This run uses the ASAP7 PDK with modified .lib files. The gates' delay, capacitance and power values were changed, so the results differ from those of the original ASAP7. The other PDK files (.lef, .gds, wire RC) are unchanged.

--- src/rtl/updn_counter_ctl.sv ---
// updn_counter_ctl: parametrised up/down counter controller with
// programmable limit, synchronous load, halt/wrap/saturate boundary modes.
//
// Ports:
//   clk        - rising-edge clock
//   rst_n      - asynchronous active-low reset
//   act        - count enable
//   up_dwn_n   - direction, 1 = up, 0 = down
//   mode       - boundary mode: 00 halt, 01 wrap, 10 saturate, 11 halt
//   limit      - upper terminal value (lower terminal is always 0)
//   load       - synchronous load request
//   load_val   - value applied on load, clipped to limit
//   clr_fault  - clears sticky flags, leaves FAULT
//   count      - registered counter value
//   ovflw      - sticky up-boundary flag
//   unflw      - sticky down-boundary flag
//   tc         - one-cycle pulse per wrap event
//   fault      - high while in FAULT

module updn_counter_ctl #(
    parameter int COUNTER_WIDTH = 8
) (
    input  logic                     clk,
    input  logic                     rst_n,
    input  logic                     act,
    input  logic                     up_dwn_n,
    input  logic [1:0]               mode,
    input  logic [COUNTER_WIDTH-1:0] limit,
    input  logic                     load,
    input  logic [COUNTER_WIDTH-1:0] load_val,
    input  logic                     clr_fault,
    output logic [COUNTER_WIDTH-1:0] count,
    output logic                     ovflw,
    output logic                     unflw,
    output logic                     tc,
    output logic                     fault
);

    localparam logic [3:0] S_IDLE  = 4'b0001;
    localparam logic [3:0] S_CNTUP = 4'b0010;
    localparam logic [3:0] S_CNTDN = 4'b0100;
    localparam logic [3:0] S_FAULT = 4'b1000;

    localparam logic [1:0] M_HALT = 2'b00;
    localparam logic [1:0] M_WRAP = 2'b01;
    localparam logic [1:0] M_SAT  = 2'b10;
    localparam logic [1:0] M_RSVD = 2'b11;

    logic [3:0]               state;
    logic [3:0]               state_nx;
    logic [COUNTER_WIDTH-1:0] count_nx;
    logic [COUNTER_WIDTH-1:0] load_clip;
    logic                     ovflw_nx;
    logic                     unflw_nx;
    logic                     tc_nx;

    logic st_idle;
    logic st_up;
    logic st_dn;
    logic st_flt;
    logic st_run;
    logic mode_wrap;
    logic mode_sat;
    logic mode_halt;
    logic up_evt;
    logic dn_evt;
    logic halt_evt;
    logic ld_go;

    // Exact-match decode: any illegal encoding matches none of these.
    assign st_idle = (state == S_IDLE);
    assign st_up   = (state == S_CNTUP);
    assign st_dn   = (state == S_CNTDN);
    assign st_flt  = (state == S_FAULT);
    assign st_run  = st_idle | st_up | st_dn;

    assign mode_wrap = (mode == M_WRAP);
    assign mode_sat  = (mode == M_SAT);
    assign mode_halt = (mode == M_HALT) | (mode == M_RSVD);

    // >= so a limit lowered below count mid-run still hits the boundary.
    assign up_evt   = st_up & (count >= limit);
    assign dn_evt   = st_dn & (count == '0);
    assign halt_evt = (up_evt | dn_evt) & mode_halt;

    // Load is honoured only in a legal non-FAULT state.
    assign ld_go     = load & st_run;
    assign load_clip = (load_val > limit) ? limit : load_val;

    always_comb begin
        state_nx = S_IDLE;
        unique case (1'b1)
            st_flt: begin
                state_nx = clr_fault ? S_IDLE : S_FAULT;
            end
            st_idle, st_up, st_dn: begin
                if (load)
                    state_nx = S_IDLE;
                else if (halt_evt)
                    state_nx = S_FAULT;
                else if (!act)
                    state_nx = S_IDLE;
                else if (up_dwn_n)
                    state_nx = S_CNTUP;
                else
                    state_nx = S_CNTDN;
            end
            default: begin
                state_nx = S_IDLE;
            end
        endcase
    end

    // Halt mode holds count at the boundary; saturate at 0 is also a hold.
    always_comb begin
        count_nx = count;
        if (ld_go) begin
            count_nx = load_clip;
        end else if (up_evt) begin
            if (mode_wrap)
                count_nx = '0;
            else if (mode_sat)
                count_nx = limit;
        end else if (st_up) begin
            count_nx = count + 1'b1;
        end else if (dn_evt) begin
            if (mode_wrap)
                count_nx = limit;
        end else if (st_dn) begin
            count_nx = count - 1'b1;
        end
    end

    // Clear first, then set: a boundary event beats clr_fault in the
    // same cycle, while load suppresses the event altogether.
    always_comb begin
        ovflw_nx = ovflw;
        unflw_nx = unflw;
        if (clr_fault) begin
            ovflw_nx = 1'b0;
            unflw_nx = 1'b0;
        end
        if (ld_go) begin
            ovflw_nx = 1'b0;
            unflw_nx = 1'b0;
        end else begin
            if (up_evt)
                ovflw_nx = 1'b1;
            if (dn_evt)
                unflw_nx = 1'b1;
        end
    end

    assign tc_nx = ~ld_go & (up_evt | dn_evt) & mode_wrap;

    always_ff @(posedge clk or negedge rst_n) begin
        if (!rst_n) begin
            state <= S_IDLE;
            count <= '0;
            ovflw <= 1'b0;
            unflw <= 1'b0;
            tc    <= 1'b0;
            fault <= 1'b0;
        end else begin
            state <= state_nx;
            count <= count_nx;
            ovflw <= ovflw_nx;
            unflw <= unflw_nx;
            tc    <= tc_nx;
            fault <= (state_nx == S_FAULT);
        end
    end

endmodule
--- config.mk ---
export PLATFORM = asap7
export DESIGN_NAME = updn_counter_ctl
export DESIGN_NICKNAME = d
export VERILOG_FILES = /design/src/rtl/updn_counter_ctl.sv
export SDC_FILE = /design/constraint.sdc
export NUM_CORES = 1
export LEC_CHECK = 0
export BUFFER_PORTS_ARGS = -buffer_cell BUFx2_ASAP7_75t_R
export CORE_ASPECT_RATIO = 1.5
export CORE_MARGIN = 1
export CORE_UTILIZATION = 60
export CORNER = WC
export DETAILED_ROUTE_END_ITERATION = 12
export PLACE_DENSITY_LB_ADDON = 0.15
export SETUP_SLACK_MARGIN = 10.0
export SLEW_MARGIN = 40
export SYNTH_ARGS = -nofsm -noshare
export SYNTH_HDL_FRONTEND = slang
export SYNTH_SLANG_ARGS = --single-unit
export WC_NLDM_LIB_FILES = /design/modified/asap7sc7p5t_AO_RVT_SS_nldm_211120.lib /design/modified/asap7sc7p5t_INVBUF_RVT_SS_nldm_220122.lib /design/modified/asap7sc7p5t_OA_RVT_SS_nldm_211120.lib /design/modified/asap7sc7p5t_SIMPLE_RVT_SS_nldm_211120.lib /design/modified/asap7sc7p5t_SEQ_RVT_SS_nldm_220123.lib
--- constraint.sdc ---
# times in ps, capacitances in fF
create_clock -name clk -period 840 [get_ports clk]
set_clock_uncertainty 10 [all_clocks]
set_input_delay 84 -clock clk [delete_from_list [all_inputs] [get_ports clk]]
set_output_delay 84 -clock clk [all_outputs]
set_load 1 [all_outputs]
--- asap7_excerpts/config.mk ---
# Excerpt of asap7/config.mk
# A value set with ?= is a default, which the design's own settings replace.
export DONT_USE_CELLS          = *x1p*_ASAP7* *xp*_ASAP7*
export DONT_USE_CELLS          += SDF* ICG*
export MIN_ROUTING_LAYER       ?= M2
export MIN_CLK_ROUTING_LAYER   ?= M4
export MAX_ROUTING_LAYER       ?= M7
--- asap7_excerpts/tech.lef ---
# Excerpt of asap7/lef/asap7_tech_1x_201209.lef
LAYER M2
  TYPE ROUTING ;
  DIRECTION HORIZONTAL ;
  WIDTH 0.018 ;
  PITCH 0.045 0.036 ;
END M2
LAYER M3
  TYPE ROUTING ;
  DIRECTION VERTICAL ;
  PITCH 0.036 ;
  WIDTH 0.018 ;
END M3
LAYER M4
  TYPE ROUTING ;
  DIRECTION HORIZONTAL ;
  PITCH 0.048 ;
  WIDTH 0.024 ;
END M4
LAYER M5
  TYPE ROUTING ;
  DIRECTION VERTICAL ;
  PITCH 0.048 ;
  WIDTH 0.024 ;
END M5
LAYER M6
  TYPE ROUTING ;
  DIRECTION HORIZONTAL ;
  PITCH 0.064 ;
  WIDTH 0.032 ;
END M6
LAYER M7
  TYPE ROUTING ;
  DIRECTION VERTICAL ;
  PITCH 0.064 ;
  WIDTH 0.032 ;
  TYPE ROUTING ;
  DIRECTION VERTICAL ;
END M7
# Excerpt of asap7/lef/asap7sc7p5t_28_R_1x_220121a.lef
SITE asap7sc7p5t
  CLASS CORE ;
  SIZE 0.054 BY 0.270 ;
END asap7sc7p5t
--- asap7_excerpts/setRC.tcl ---
# Excerpt of asap7/setRC.tcl
# Resistance in kohm and capacitance in fF, per um of wire. Final timing uses extracted values instead.
set_layer_rc -layer M2 -resistance 4.62311E-02 -capacitance 1.84542E-01
set_layer_rc -layer M3 -resistance 3.63251E-02 -capacitance 1.53955E-01
set_layer_rc -layer M4 -resistance 2.03083E-02 -capacitance 1.89434E-01
set_layer_rc -layer M5 -resistance 1.93005E-02 -capacitance 1.71593E-01
set_layer_rc -layer M6 -resistance 1.18619E-02 -capacitance 1.76146E-01
set_layer_rc -layer M7 -resistance 1.25311E-02 -capacitance 1.47030E-01
set_wire_rc -signal -resistance 3.23151E-02 -capacitance 1.73323E-01
set_wire_rc -clock -resistance 5.13971E-02 -capacitance 1.44549E-01
--- asap7_excerpts/modified/cells.lib ---
/* modified .lib (not the original values) */
/* Excerpt of the modified library that the flow read. Cells: for some kinds of gate, the type with
   the most instances after synthesis (run 1). It also covers part of the worst setup path after
   layout (run 1). Delay tables are given for some arcs of that path, cut to the rows and columns
   near its slews and loads. Further tables are examples, with their first few index points only.
   Units and nominal conditions, the same in each file, are given once. Other cells, attributes and
   tables are omitted. */
/* /design/modified/asap7sc7p5t_AO_RVT_SS_nldm_211120.lib (modified) */
library (asap7sc7p5t_AO_RVT_SS_nldm_211120) {
  delay_model : table_lookup;
  capacitive_load_unit (1,ff);
  leakage_power_unit : "1pW";
  time_unit : "1ps";
  voltage_unit : "1V";
  nom_voltage : 0.63;
  lu_table_template (delay_template_7x7_x1) {
    variable_1 : input_net_transition;
    variable_2 : total_output_net_capacitance;
  }
  power_lut_template (power_template_7x7_x1) {
    variable_1 : input_transition_time;
    variable_2 : total_output_net_capacitance;
  }
  cell (AO21x1_ASAP7_75t_R) {
    area : 0.08748;
    leakage_power () {
      value : 765.874;
    }
    pin (Y) {
      direction : output;
      function : "(A1 * A2) + (B)";
      timing () {
        related_pin : "A1";
        timing_sense : positive_unate;
        timing_type : combinational;
        cell_fall (delay_template_7x7_x1) {
          index_1 ("5, 10, 20, 40");
          index_2 ("0.72, 1.44, 2.88");
          values ( \
            "21.9458, 25.3611, 31.2373", \
            "22.9756, 26.4319, 32.2858", \
            "25.1238, 28.5388, 34.4149", \
            "29.5548, 32.9912, 38.8735" \
          );
        }
      }
      internal_power () {
        related_pin : "B";
        when : "(!A1 * !A2)";
        rise_power (power_template_7x7_x1) {
          index_1 ("5, 10");
          index_2 ("0.72, 1.44");
          values ( \
            "0.0833931, 0.0861288", \
            "0.0809775, 0.083819" \
          );
        }
      }
    }
    pin (A1) {
      direction : input;
      capacitance : 0.411605;
    }
    pin (A2) {
      direction : input;
      capacitance : 0.422602;
    }
    pin (B) {
      direction : input;
      capacitance : 0.423313;
    }
  }
}
/* /design/modified/asap7sc7p5t_INVBUF_RVT_SS_nldm_220122.lib (modified) */
library (asap7sc7p5t_INVBUF_RVT_SS_nldm_211120) {
  lu_table_template (delay_template_7x7_x1) {
    variable_1 : input_net_transition;
    variable_2 : total_output_net_capacitance;
  }
  cell (BUFx2_ASAP7_75t_R) {
    area : 0.0729;
    leakage_power () {
      value : 1301.27;
    }
    pin (Y) {
      direction : output;
      function : "A";
      timing () {
        related_pin : "A";
        timing_sense : positive_unate;
        timing_type : combinational;
        cell_rise (delay_template_7x7_x1) {
          index_1 ("5, 10");
          index_2 ("1.44, 2.88");
          values ( \
            "21.9664, 26.7343", \
            "23.6738, 28.463" \
          );
        }
      }
    }
    pin (A) {
      direction : input;
      capacitance : 0.51663;
    }
  }
  cell (INVx1_ASAP7_75t_R) {
    area : 0.04374;
    leakage_power () {
      value : 297.006;
    }
    pin (Y) {
      direction : output;
      function : "!A";
      timing () {
        related_pin : "A";
        timing_sense : negative_unate;
        timing_type : combinational;
        cell_fall (delay_template_7x7_x1) {
          index_1 ("40, 80, 160");
          index_2 ("0.72, 1.44");
          values ( \
            "10.5981, 13.8848", \
            "14.2925, 19.0304", \
            "19.3409, 25.8832" \
          );
        }
      }
    }
    pin (A) {
      direction : input;
      capacitance : 0.474588;
    }
  }
}
/* /design/modified/asap7sc7p5t_OA_RVT_SS_nldm_211120.lib (modified) */
library (asap7sc7p5t_OA_RVT_SS_nldm_211120) {
  lu_table_template (delay_template_7x7_x1) {
    variable_1 : input_net_transition;
    variable_2 : total_output_net_capacitance;
  }
  power_lut_template (power_template_7x7_x1) {
    variable_1 : input_transition_time;
    variable_2 : total_output_net_capacitance;
  }
  cell (OA211x2_ASAP7_75t_R) {
    area : 0.11664;
    leakage_power () {
      value : 1144.81;
    }
    pin (Y) {
      direction : output;
      function : "(A1 * B * C) + (A2 * B * C)";
      timing () {
        related_pin : "A2";
        timing_sense : positive_unate;
        timing_type : combinational;
        cell_fall (delay_template_7x7_x1) {
          index_1 ("10, 20");
          index_2 ("1.44, 2.88");
          values ( \
            "44.5058, 49.9488", \
            "46.683, 52.1131" \
          );
        }
      }
      internal_power () {
        related_pin : "C";
        when : "(!A1 * A2 * B)";
        rise_power (power_template_7x7_x1) {
          index_1 ("5, 10, 20");
          index_2 ("1.44, 2.88, 5.76");
          values ( \
            "0.152856, 0.156862, 0.162557", \
            "0.152138, 0.156155, 0.161903", \
            "0.150872, 0.155208, 0.160876" \
          );
        }
      }
    }
    pin (A1) {
      direction : input;
      capacitance : 0.362014;
    }
    pin (A2) {
      direction : input;
      capacitance : 0.385122;
    }
    pin (B) {
      direction : input;
      capacitance : 0.291954;
    }
    pin (C) {
      direction : input;
      capacitance : 0.300125;
    }
  }
}
/* /design/modified/asap7sc7p5t_SIMPLE_RVT_SS_nldm_211120.lib (modified) */
library (asap7sc7p5t_SIMPLE_RVT_SS_nldm_211120) {
  lu_table_template (delay_template_7x7_x1) {
    variable_1 : input_net_transition;
    variable_2 : total_output_net_capacitance;
  }
  cell (AND2x2_ASAP7_75t_R) {
    area : 0.08748;
    pin (Y) {
      direction : output;
      function : "(A * B)";
      timing () {
        related_pin : "A";
        timing_sense : positive_unate;
        timing_type : combinational;
        cell_fall (delay_template_7x7_x1) {
          index_1 ("20, 40");
          index_2 ("2.88, 5.76, 11.52");
          values ( \
            "28.9482, 34.8021, 45.4438", \
            "34.343, 40.2199, 50.8518" \
          );
        }
      }
    }
    pin (A) {
      direction : input;
      capacitance : 0.402746;
    }
    pin (B) {
      direction : input;
      capacitance : 0.441349;
    }
  }
  cell (AND3x1_ASAP7_75t_R) {
    area : 0.08748;
    leakage_power () {
      value : 964.992;
    }
    pin (Y) {
      direction : output;
      function : "(A * B * C)";
    }
    pin (A) {
      direction : input;
      capacitance : 0.493801;
    }
    pin (B) {
      direction : input;
      capacitance : 0.46002;
    }
    pin (C) {
      direction : input;
      capacitance : 0.459309;
    }
  }
  cell (MAJx2_ASAP7_75t_R) {
    area : 0.13122;
    leakage_power () {
      value : 1264.61;
    }
    pin (Y) {
      direction : output;
      function : "(A * B) + (A * C) + (B * C)";
      timing () {
        related_pin : "A";
        timing_sense : positive_unate;
        timing_type : combinational;
        cell_rise (delay_template_7x7_x1) {
          index_1 ("5, 10, 20");
          index_2 ("1.44, 2.88");
          values ( \
            "32.3442, 38.3515", \
            "33.9001, 39.8907", \
            "37.1611, 43.1386" \
          );
        }
      }
    }
    pin (A) {
      direction : input;
      capacitance : 0.400234;
    }
    pin (B) {
      direction : input;
      capacitance : 0.753286;
    }
    pin (C) {
      direction : input;
      capacitance : 0.635487;
    }
  }
  cell (NAND2x1_ASAP7_75t_R) {
    area : 0.08748;
    leakage_power () {
      value : 805.721;
    }
    pin (Y) {
      direction : output;
      function : "(!A) + (!B)";
      timing () {
        related_pin : "A";
        timing_sense : negative_unate;
        timing_type : combinational;
        cell_rise (delay_template_7x7_x1) {
          index_1 ("5, 10, 20");
          index_2 ("0.72, 1.44");
          values ( \
            "8.15195, 10.7368", \
            "9.04738, 11.6544", \
            "10.974, 13.5652" \
          );
        }
      }
    }
    pin (A) {
      direction : input;
      capacitance : 0.73067;
    }
    pin (B) {
      direction : input;
      capacitance : 0.730311;
    }
  }
  cell (NOR2x1_ASAP7_75t_R) {
    area : 0.08748;
    leakage_power () {
      value : 1095.55;
    }
    pin (Y) {
      direction : output;
      function : "(!A * !B)";
      timing () {
        related_pin : "A";
        timing_sense : negative_unate;
        timing_type : combinational;
        cell_rise (delay_template_7x7_x1) {
          index_1 ("5, 10, 20");
          index_2 ("0.72, 1.44");
          values ( \
            "10.8769, 14.5039", \
            "12.1499, 15.8039", \
            "14.3537, 18.035" \
          );
        }
      }
    }
    pin (A) {
      direction : input;
      capacitance : 0.648741;
    }
    pin (B) {
      direction : input;
      capacitance : 0.659401;
    }
  }
  cell (OR3x1_ASAP7_75t_R) {
    area : 0.08748;
    leakage_power () {
      value : 540.783;
    }
    pin (Y) {
      direction : output;
      function : "(A) + (B) + (C)";
      timing () {
        related_pin : "B";
        timing_sense : positive_unate;
        timing_type : combinational;
        cell_fall (delay_template_7x7_x1) {
          index_1 ("80, 160");
          index_2 ("0.72, 1.44");
          values ( \
            "45.4017, 49.9497", \
            "53.9301, 58.7085" \
          );
        }
      }
    }
    pin (A) {
      direction : input;
      capacitance : 0.389917;
    }
    pin (B) {
      direction : input;
      capacitance : 0.362741;
    }
    pin (C) {
      direction : input;
      capacitance : 0.363111;
    }
  }
  cell (TIEHIx1_ASAP7_75t_R) {
    area : 0.04374;
    leakage_power () {
      value : 0.440123;
    }
    pin (H) {
      direction : output;
      function : "1";
    }
  }
  cell (XOR2x2_ASAP7_75t_R) {
    area : 0.16038;
    leakage_power () {
      value : 1514.1;
    }
    pin (Y) {
      direction : output;
      function : "(A * !B) + (!A * B)";
      timing () {
        related_pin : "A";
        timing_sense : positive_unate;
        timing_type : combinational;
        when : "!B";
        cell_rise (delay_template_7x7_x1) {
          index_1 ("5, 10");
          index_2 ("1.44, 2.88");
          values ( \
            "20.0859, 23.7985", \
            "20.9716, 24.6762" \
          );
        }
      }
    }
    pin (A) {
      direction : input;
      capacitance : 0.754057;
    }
    pin (B) {
      direction : input;
      capacitance : 0.802029;
    }
  }
}
/* /design/modified/asap7sc7p5t_SEQ_RVT_SS_nldm_220123.lib (modified) */
library (asap7sc7p5t_SEQ_RVT_SS_nldm_220123) {
  lu_table_template (delay_template_7x7) {
    variable_1 : input_net_transition;
    variable_2 : total_output_net_capacitance;
  }
  power_lut_template (passive_power_template_7x1) {
    variable_1 : input_transition_time;
  }
  cell (DFFASRHQNx1_ASAP7_75t_R) {
    area : 0.37908;
    leakage_power () {
      value : 1962.15;
    }
    pin (QN) {
      direction : output;
      function : "IQN";
      timing () {
        related_pin : "CLK";
        timing_sense : non_unate;
        timing_type : rising_edge;
        cell_rise (delay_template_7x7) {
          index_1 ("20, 40");
          index_2 ("2.88, 5.76, 11.52");
          values ( \
            "70.7974, 86.1941, 112.961", \
            "75.5716, 90.9737, 117.783" \
          );
        }
      }
    }
    pin (CLK) {
      direction : input;
      capacitance : 0.325487;
      internal_power () {
        when : "(!D * !RESETN * !SETN * !QN)";
        rise_power (passive_power_template_7x1) {
          index_1 ("5, 10");
          values ( \
            "0.329015, 0.326579" \
          );
        }
      }
    }
    pin (D) {
      direction : input;
      capacitance : 0.395858;
    }
    pin (RESETN) {
      direction : input;
      capacitance : 0.528019;
    }
    pin (SETN) {
      direction : input;
      capacitance : 0.769807;
    }
    ff (IQN,IQNN) {
      clear : "!SETN";
      clocked_on : "CLK";
      next_state : "!D";
      preset : "!RESETN";
    }
  }
}
(results with the modified .lib)
The excerpt's cells in the synthesized netlist (run 1)
Cells by type: INVx1 (number 30, total area 1.312 um^2); AO21x1 (number 24, total area 2.100 um^2); DFFASRHQNx1 (number 15, total area 5.686 um^2); OA211x2 (number 15, total area 1.750 um^2); AND3x1 (number 13, total area 1.137 um^2); NAND2x1 (number 12, total area 1.050 um^2); OR3x1 (number 12, total area 1.050 um^2); BUFx2 (number 11, total area 0.802 um^2); AND2x2 (number 7, total area 0.612 um^2); NOR2x1 (number 7, total area 0.612 um^2); XOR2x2 (number 5, total area 0.802 um^2); MAJx2 (number 1, total area 0.131 um^2); TIEHIx1 (number 1, total area 0.044 um^2); other types (23) (number 78, total area 9.608 um^2); total (number 231, total area 26.696 um^2).

Worst setup path after layout (run 1), arc by arc
With extracted wires. A load is pins plus wire; the timer also models wire resistance, so a delay can differ from the table's value at that load.

Path kind: register to register. Launch clock arrival: 54.3 ps.

Arc by arc: DFFASRHQNx1 (timing arc CLK->QN, edge in and out rise->rise, input wire delay 0.0 ps, slew at the input 31.7 ps, fanout 5, load capacitance 2.99 fF, cell delay 74.1 ps); INVx1 (timing arc A->Y, edge in and out rise->fall, input wire delay 0.1 ps, slew at the input 44.4 ps, fanout 3, load capacitance 1.33 fF, cell delay 13.9 ps); OR4x1 (timing arc C->Y, edge in and out fall->fall, input wire delay 0.1 ps, slew at the input 14.4 ps, fanout 16, load capacitance 9.61 fF, cell delay 86.1 ps); OR3x1 (timing arc B->Y, edge in and out fall->fall, input wire delay 1.7 ps, slew at the input 92.2 ps, fanout 1, load capacitance 0.42 fF, cell delay 44.8 ps); AO21x1 (timing arc A1->Y, edge in and out fall->fall, input wire delay 0.0 ps, slew at the input 13.9 ps, fanout 4, load capacitance 2.51 fF, cell delay 31.5 ps); AND2x2 (timing arc A->Y, edge in and out fall->fall, input wire delay 0.1 ps, slew at the input 24.6 ps, fanout 7, load capacitance 4.04 fF, cell delay 32.4 ps); OA211x2 (timing arc C->Y, edge in and out fall->fall, input wire delay 0.5 ps, slew at the input 21.2 ps, fanout 1, load capacitance 0.43 fF, cell delay 50.1 ps); OA211x2 (timing arc A2->Y, edge in and out fall->fall, input wire delay 0.0 ps, slew at the input 17.1 ps, fanout 1, load capacitance 0.42 fF, cell delay 42.2 ps); AO221x1 (timing arc C->Y, edge in and out fall->fall, input wire delay 0.0 ps, slew at the input 17.1 ps, fanout 1, load capacitance 0.51 fF, cell delay 33.8 ps).

Data arrival time: 465.8 ps. Data required time: 881.5 ps. Slack: 415.7 ps.

(results with the modified .lib)
==> flow_summary.json, run 1 <==
{
  "place_ws_ps": 420,
  "path_delay_family": "simple AND/OR/NAND/NOR gates",
  "tightest_slew_ps": 118,
  "drt_wl_total_um": 586,
  "p_leak_nw": 163,
  "postCtsSetupBuffers": 0,
  "start_util": 0.631,
  "slew_violations": 0,
  "max_freq_ghz": 2.36,
  "drive_above_1_share": 0.344,
  "layout_common_cells": "BUFx2, INVx1, AO21x1",
  "ys_warn_count": 1,
  "critPathKind": "reg -> reg",
  "cp-endpoint": "count[3]$_DFFE_PN0P_",
  "worst-path-buf-inv": 1,
  "route.m3.wl_um": 325,
  "ctsHoldBuffers": 0,
  "place_congestion": 0.538,
  "grt_pass1_wl_um": 937,
  "powerDensity_nw_per_um2": 2720,
  "postLayoutCoreUtil": 0.707,
  "grt-ovfl-total": 0,
  "vias": 2316,
  "period_needed_ps": 424,
  "rsz0062_at_grt": "false",
  "fin_ws_ps": 416,
  "clock_latency_ps": 55,
  "drc": 0,
  "timing.rr.end": "count[3]$_DFFE_PN0P_",
  "clk_pin_slew_ps": 32,
  "viasPerCell": 7.24,
  "arrival_ps": 466,
  "hpwl_um": 474,
  "cts_tree": "built",
  "outcome": "completed",
  "cts_buffers": 3,
  "clock_sinks": 15,
  "hold_ws_ps": 28.1,
  "track_usage": 0.0953,
  "max_slew_margin": 0.630,
  "final_net_count": 287,
  "grt_max_degree": 17,
  "dieArea_sq_um": 75.7,
  "critPathCaptureType": "flop",
  "worst_path_most_repeated_cell": "OA211x2",
  "cp_cell_sequence": "INVx1 -> OR4x1 -> OR3x1 -> AO21x1 -> AND2x2 -> OA211x2 -> OA211x2 -> AO221x1",
  "reg2reg_depth": 8,
  "grt_pass1_vias": 2153,
  "cts-root-buf": "BUFx2",
  "reg2reg_from": "state[0]$_DFF_PN1_",
  "required_ps": 882,
  "yosysSeqAreaShare": 0.213,
  "dpl_cell_area_sq_um": 29.6,
  "start_kind": "flop",
  "ys_seq_elements": 15,
  "max_cap_viol_count": 0,
  "max_stage_delay_ps": 86,
  "period_share": 0.505,
  "core_area_sq_um": 42.3,
  "drt_iter0_markers": 124,
  "areaGrowthSynthToFinish_pct": 12.0,
  "die-height_um": 10.2,
  "finalSetupViolations": 0,
  "ant_nets": 0,
  "final_common_cell": "BUFx2",
  "r2r_setup_slack_ps": 416,
  "io_buffers": 35,
  "synthesis.area_sq_um": 26.7,
  "critical_path.slowest_cell": "OR4x1",
  "wl_m2_um": 180,
  "avgSynthCellArea_sq_um": 0.116,
  "io_pins": 36,
  "crit_fanout": 16,
  "max-vdd-ir-drop_mv": 1.33,
  "finalHoldViolations": 0,
  "yosysUniqueCellTypes": 36,
  "worst_hold_path_type": "in -> async",
  "diodes": 0,
  "first_pass_iters": 4,
  "cts_resized": 0,
  "syn_inst": 231,
  "row_count": 29,
  "final_cell_area_sq_um": 29.9,
  "worst-path-stages": 8,
  "tns_ps": 0,
  "ctsLongestPathBuffers": 2,
  "critPathLaunch": "state[0]$_DFF_PN1_",
  "m4_length_um": 54,
  "die_w_um": 7.45,
  "post_drt_wl_per_cell_um": 1.83,
  "cts.htree.levels": 1
}
## state kept, by name (all words and copies together) (netlist names)
| name | cells |
|---|---|
| unflw | 1 |
| count | 8 |
| fault | 1 |
| ovflw | 1 |
| state | 3 |
| tc | 1 |
## Yosys cell counts
library cell  count  area, sq um
INVx1            30         1.31
AO21x1           24         2.10
DFFASRHQNx1      15         5.69
OA211x2          15         1.75
AND3x1           13         1.14
NAND2x1          12         1.05
OA21x2           12         1.22
OR3x1            12         1.05
AO221x1          11         1.60
BUFx2            11        0.802
BUFx3             8        0.700
AND2x2            7        0.612
NOR2x1            7        0.612
AND4x1            5        0.510
OR4x1             5        0.510
XOR2x2            5        0.802
AOI22x1           4        0.583
OAI21x1           4        0.467
AOI21x1           3        0.350
OAI22x1           3        0.437
OR2x2             3        0.262
OR5x1             3        0.350
XNOR2x2           3        0.481
AO32x1            2        0.233
BUFx6f            2        0.292
INVx2             2        0.117
AND5x2            1        0.292
AO222x2           1        0.175
AO22x1            1        0.131
AOI211x1          1        0.175
AOI221x1          1        0.204
BUFx4f            1        0.117
MAJx2             1        0.131
OA222x2           1        0.175
OA31x2            1        0.219
TIEHIx1           1       0.0437
## layout make-up
class	count	area (sq um)
repair buffers	35	2.55
fillers	271	12.4
clock buffers	3	0.219
well taps	58	1.69
multi-input cells	161	17.6
clock inverters	1	0.0437
flip-flops and latches	15	5.69
inverters	32	1.43
tie cells	15	0.656
## metrics by stage
stage	std cells	power (W)
after floorplan	245	0.0000706
after global placement	316	0.0000729
final	320	0.0000812
after global routing	320	0.0000840
after CTS	320	0.0000808
after detailed placement	316	0.0000732
## worst min-delay path by stage
stage                 startpoint              endpoint  slack (ps)  cells past startpoint
6_report                   rst_n  count[7]$_DFFE_PN0P_          28                      1
5_1_grt                    rst_n  count[7]$_DFFE_PN0P_          28                      1
4_1_cts                    rst_n  count[7]$_DFFE_PN0P_          30                      1
3_5_place_dp   ovflw$_DFFE_PN0P_     ovflw$_DFFE_PN0P_          74                      2
3_3_place_gp   unflw$_DFFE_PN0P_     unflw$_DFFE_PN0P_          73                      2
2_1_floorplan              rst_n    state[0]$_DFF_PN1_          44                      0
## cell families (layout without fill, tap and decap cells)
group,after synthesis,after routing,synth area share
AOI/OAI and AO/OA,84,84,0.368
and+or+nand+nor,68,68,0.239
buffers and inverters,54,71,0.125
DFF,15,15,0.213
xor gates and xnor gates,8,8,0.0481
adders and majority gates,1,1,0.00492
other,1,15,0.00164
## where the power goes
| part | switching (W) | internal, W | total, W |
|---|---|---|---|
| logic | 0.0000159 | 0.0000270 | 0.0000430 |
| clock network | 0.00000457 | 0.00000355 | 0.00000812 |
| registers | 0.00000599 | 0.0000242 | 0.0000302 |
| total | 0.0000264 | 0.0000547 | 0.0000812 |
## metal layers
| layer | GRT usage | share of wire | up-vias |
|---|---|---|---|
| M1 | - | - | 885 |
| M3 | 0.221 | 0.55 | 160 |
| M6 | 0 | 0 | 0 |
| M2 | 0.187 | 0.31 | 1243 |
| M7 | 0 | 0 | - |
| M5 | 0.0367 | 0.044 | 0 |
| M4 | 0.0122 | 0.092 | 28 |
No activity file was read; power rests on OpenSTA's default activity.
==> run 2, diff against run 1 <==
--- a/config.mk
+++ b/config.mk
@@ -8,7 +8,7 @@
 export BUFFER_PORTS_ARGS = -buffer_cell BUFx2_ASAP7_75t_R
 export CORE_ASPECT_RATIO = 1.5
 export CORE_MARGIN = 1
-export CORE_UTILIZATION = 60
+export CORE_UTILIZATION = 57
 export CORNER = WC
 export DETAILED_ROUTE_END_ITERATION = 12
 export PLACE_DENSITY_LB_ADDON = 0.15
==> constraint.sdc (replaced) <==
# times in ps, capacitances in fF
create_clock -name clk -period 436 [get_ports clk]
set_clock_uncertainty 10 [all_clocks]
set_input_delay 43.6 -clock clk [delete_from_list [all_inputs] [get_ports clk]]
set_output_delay 43.6 -clock clk [all_outputs]
set_load 1 [all_outputs]
(results with the modified .lib)
==> flow_summary.json, run 2 (synthesis results as in run 1) <==
{
  "outcome": "completed",
  "cts_tree": "built",
  "start_kind": "flop",
  "top_regs": "count (8), state (3)",
  "viasPerCell": 7.35,
  "areaGrowthSynthToFinish_pct": 13.3,
  "max_cap_viol_count": 0,
  "drive_above_1_share": 0.355,
  "max-vdd-ir-drop_mv": 2.41,
  "postCtsSetupBuffers": 0,
  "ctsLongestPathBuffers": 2,
  "reg2reg_depth": 8,
  "p_leak_nw": 167,
  "hpwl_um": 482,
  "start_util": 0.598,
  "route.m3.wl_um": 329,
  "final_common_cell": "BUFx2",
  "post_drt_wl_per_cell_um": 1.88,
  "required_ps": 480,
  "largest-register": "count",
  "row_count": 30,
  "dpl_cell_area_sq_um": 29.8,
  "rsz0062_at_grt": "false",
  "crit_fanout": 10,
  "powerDensity_nw_per_um2": 5380,
  "wl_m2_um": 195,
  "dieArea_sq_um": 78.8,
  "cts_resized": 0,
  "max_freq_ghz": 2.42,
  "cts-root-buf": "BUFx2",
  "arrival_ps": 456,
  "vias": 2388,
  "final_cell_area_sq_um": 30.3,
  "tns_ps": 0,
  "core_area_sq_um": 44.6,
  "clock_latency_ps": 57,
  "slew_violations": 0,
  "ant_nets": 0,
  "grt_pass1_vias": 2133,
  "clk_pin_slew_ps": 38,
  "finalSetupViolations": 0,
  "drc": 0,
  "drt_wl_total_um": 612,
  "max_slew_margin": 0.728,
  "place_congestion": 0.562,
  "largest_reg_flops": 8,
  "io_pins": 36,
  "cts_buffers": 3,
  "final_net_count": 290,
  "tightest_slew_ps": 87.1,
  "first_pass_iters": 4,
  "grt_pass1_wl_um": 976,
  "grt_max_degree": 16,
  "m4_length_um": 62,
  "finalHoldViolations": 0,
  "die-height_um": 10.4,
  "io_buffers": 35,
  "critPathKind": "reg -> reg",
  "period_needed_ps": 413,
  "critPathCaptureType": "flop",
  "clock_sinks": 15,
  "grt-ovfl-total": 0,
  "period_share": 0.947,
  "drt_iter0_markers": 96,
  "cts.htree.levels": 1,
  "layout_common_cells": "BUFx2, INVx1, AO21x1",
  "worst_hold_path_type": "in -> reg",
  "min_path_cells": 3,
  "diodes": 0,
  "ctsHoldBuffers": 1,
  "die_w_um": 7.59,
  "track_usage": 0.0932
}
-- run 2: routing by layer --
metal,vias to the layer above,share of wire,global-route usage
M2,1301,0.32,0.193
M5,0,0.039,0.0309
M3,174,0.54,0.207
M6,0,0,0
M7,-,0,0
M1,891,-,-
M4,22,0.10,0.0162
-- run 2: worst paths after layout --
kind                                      start              endpoint  slack (ps)
min                                   clr_fault       fault$_DFF_PN0_           6
max reg2reg                count[3]$_DFFE_PN0P_  count[5]$_DFFE_PN0P_          23
max                        count[3]$_DFFE_PN0P_  count[5]$_DFFE_PN0P_          23
max in group asynchronous                 rst_n    state[0]$_DFF_PN1_         371
min reg2reg                   ovflw$_DFFE_PN0P_     ovflw$_DFFE_PN0P_          73
min in group asynchronous                 rst_n    state[2]$_DFF_PN0_           8
-- run 2: layout make-up --
| class | instances | area [sq um] |
|---|---|---|
| multi-input cells | 161 | 17.6 |
| fillers | 264 | 14.4 |
| flip-flops and latches | 15 | 5.69 |
| repair buffers | 38 | 2.77 |
| well taps | 60 | 1.75 |
| inverters | 32 | 1.43 |
| tie cells | 15 | 0.656 |
| clock buffers | 4 | 0.335 |
-- run 2: report_power, final --
group / switching, W / internal [W] / total [W] / leakage [nW]
registers: 0.0000107 / 0.0000465 / 0.0000571 / 15.7
logic: 0.0000330 / 0.0000526 / 0.0000858 / 148
clock network: 0.00000973 / 0.0000103 / 0.0000200 / 3.25
-- run 2: through the flow --
step | power [W] | cells | hold slack [ps] | utilization | worst slack (ps)
finish | 0.000163 | 325 | 5.60 | 0.678 | 23.2
global route | 0.000167 | 325 | 6.69 | 0.678 | 17.2
CTS | 0.000162 | 325 | 6.37 | 0.678 | 30.7
detailed placement | 0.000142 | 320 | 55.2 | 0.669 | 34.2
global placement | 0.000142 | 320 | 54.9 | 0.669 | 32.3
floorplan | 0.000136 | 245 | 4.04 | - | 30.5
-- run 2: critical path: stages (launching register included) --
cell and delay [ps]:
DFFASRHQNx1 96, AND5x2 56, NAND2x1 7, OR4x1 66, OA211x2 52, AO21x1 25, AND2x2 20, OA211x2 41
AO221x1 36
==> run 3, diff against run 2 <==
--- a/config.mk
+++ b/config.mk
@@ -6,9 +6,11 @@
 export NUM_CORES = 1
 export LEC_CHECK = 0
 export BUFFER_PORTS_ARGS = -buffer_cell BUFx2_ASAP7_75t_R
-export CORE_ASPECT_RATIO = 1.5
+export CELL_PAD_IN_SITES_DETAIL_PLACEMENT = 0
+export CELL_PAD_IN_SITES_GLOBAL_PLACEMENT = 1
+export CORE_ASPECT_RATIO = 1.2
 export CORE_MARGIN = 1
-export CORE_UTILIZATION = 57
+export CORE_UTILIZATION = 44
 export CORNER = WC
 export DETAILED_ROUTE_END_ITERATION = 12
 export PLACE_DENSITY_LB_ADDON = 0.15
(results with the modified .lib)
==> flow_summary.json, run 3 (synthesis results as in run 1) <==
{
  "max-vdd-ir-drop_mv": 1.10,
  "post_drt_wl_per_cell_um": 1.95,
  "hpwl_um": 505,
  "min_path_cells": 3,
  "critPathCaptureType": "flop",
  "timing.rr.end": "count[5]$_DFFE_PN0P_",
  "drt_iter0_markers": 71,
  "reg2reg_from": "count[2]$_DFFE_PN0P_",
  "dp_cells": 322,
  "multiInputGateArea_sq_um": 17.6,
  "core_area_sq_um": 59.2,
  "final_net_count": 290,
  "reg2reg_depth": 8,
  "final_common_cell": "BUFx2",
  "cts_tree": "built",
  "finalSetupViolations": 0,
  "die_w_um": 9.11,
  "crit_fanout": 11,
  "max_cap_viol_count": 0,
  "max_slew_margin": 0.730,
  "instances_no_fill": 327,
  "required_ps": 483,
  "io_pins": 36,
  "ant_nets": 0,
  "grt_pass1_vias": 2139,
  "postLayoutCoreUtil": 0.511,
  "r2r_setup_slack_ps": 33,
  "arrival_ps": 451,
  "cts_resized": 0,
  "clk_pin_slew_ps": 37,
  "critPathKind": "reg -> reg",
  "layout_common_cells": "BUFx2, INVx1, AO21x1",
  "seq_area_sq_um": 5.69,
  "cts.htree.levels": 1,
  "rsz0062_at_grt": "false",
  "dieArea_sq_um": 95.9,
  "clock_sinks": 15,
  "finalHoldViolations": 0,
  "hp-start": "clr_fault",
  "tightest_slew_ps": 86.4,
  "clock_latency_ps": 57,
  "place_congestion": 0.559,
  "top_regs": "count (8), state (3)",
  "fillerInstances": 377,
  "ctsLongestPathBuffers": 2,
  "final_cell_area_sq_um": 30.2,
  "areaGrowthSynthToFinish_pct": 13.3,
  "slew_violations": 0,
  "period_needed_ps": 403,
  "drive_above_1_share": 0.351,
  "die-height_um": 10.5,
  "grt_max_degree": 16,
  "hold-path-endpoint": "fault$_DFF_PN0_",
  "grt-ovfl-total": 0,
  "diodes": 0,
  "largest_reg_flops": 8,
  "powerDensity_nw_per_um2": 5260,
  "row_count": 31,
  "period_share": 0.924,
  "vias": 2341,
  "worst_hold_path_type": "in -> reg",
  "wl_m2_um": 233,
  "start_kind": "flop",
  "viasPerCell": 7.16,
  "p_leak_nw": 165,
  "first_pass_iters": 4,
  "m4_length_um": 60,
  "max_freq_ghz": 2.48,
  "grt_pass1_wl_mm": 1.02,
  "io_buffers": 35,
  "route.m3.wl_um": 325,
  "drt_wl_total_um": 639,
  "tns_ps": 0,
  "cts-root-buf": "BUFx2",
  "largest-register": "count",
  "outcome": "completed",
  "dpl_cell_area_sq_um": 29.9,
  "start_util": 0.451,
  "track_usage": 0.0846,
  "cts_buffers": 3,
  "drc": 0,
  "critPathLaunch": "count[2]$_DFFE_PN0P_"
}
run 3: cell types whose count changed in the layout (fill, tap and decap cells not counted), sizes merged:
cell | previous run | this run
INV | 32 | 33
BUF | 42 | 41
run 3: area by class of cell:
cell class                      count  share of cell area
Tie cell                           15              0.0217
Inverter                           32              0.0473
Tap cell                           62              0.0598
Timing Repair Buffer               38              0.0916
Clock buffer                        3             0.00723
Multi-Input combinational cell    161               0.583
Sequential cell                    15               0.188
Clock inverter                      1             0.00145
run 3: how the worst max path moves through the flow:
stage / slack (ps) / to
final: 33 / count[5]$_DFFE_PN0P_
after floorplan: 31 / count[5]$_DFFE_PN0P_
after CTS: 37 / count[5]$_DFFE_PN0P_
after global placement: 33 / count[5]$_DFFE_PN0P_
after global routing: 29 / count[3]$_DFFE_PN0P_
after detailed placement: 38 / count[5]$_DFFE_PN0P_
run 3: metrics by stage:
stage / hold WS [ps] / total power (W) / worst slack (ps)
after floorplan: 4.04 / 0.000136 / 30.5
after global placement: 56.4 / 0.000143 / 33.4
after detailed placement: 56.2 / 0.000142 / 38.0
after CTS: 8.83 / 0.000159 / 37.1
after global routing: 7.21 / 0.000164 / 28.5
final: 8.37 / 0.000159 / 33.0
run 3: repair_timing:
action	CTS	global route
setup buffers	0	0
endpoints found under the hold margin	15	0
hold buffers	1	0
run 3: worst max-delay path, stage by stage (launching register included):
cell and delay, ps:
DFFASRHQNx1 95, AND5x2 53, NAND2x1 8, OR4x1 64
OA211x2 51, AO21x1 25, AND2x2 20, OA211x2 41
AO221x1 34
run 3: where the power goes:
part | switching (W) | internal, W
registers | 0.0000101 | 0.0000465
logic | 0.0000330 | 0.0000526
clock network | 0.00000979 | 0.00000685
run 3: metal layers:
layer	global-route usage	vias up	share of wire
M7	0	-	0
M6	0	0	0
M5	0.0248	0	0.031
M4	0.0148	26	0.094
M3	0.176	150	0.51
M2	0.193	1274	0.36
M1	-	891	-
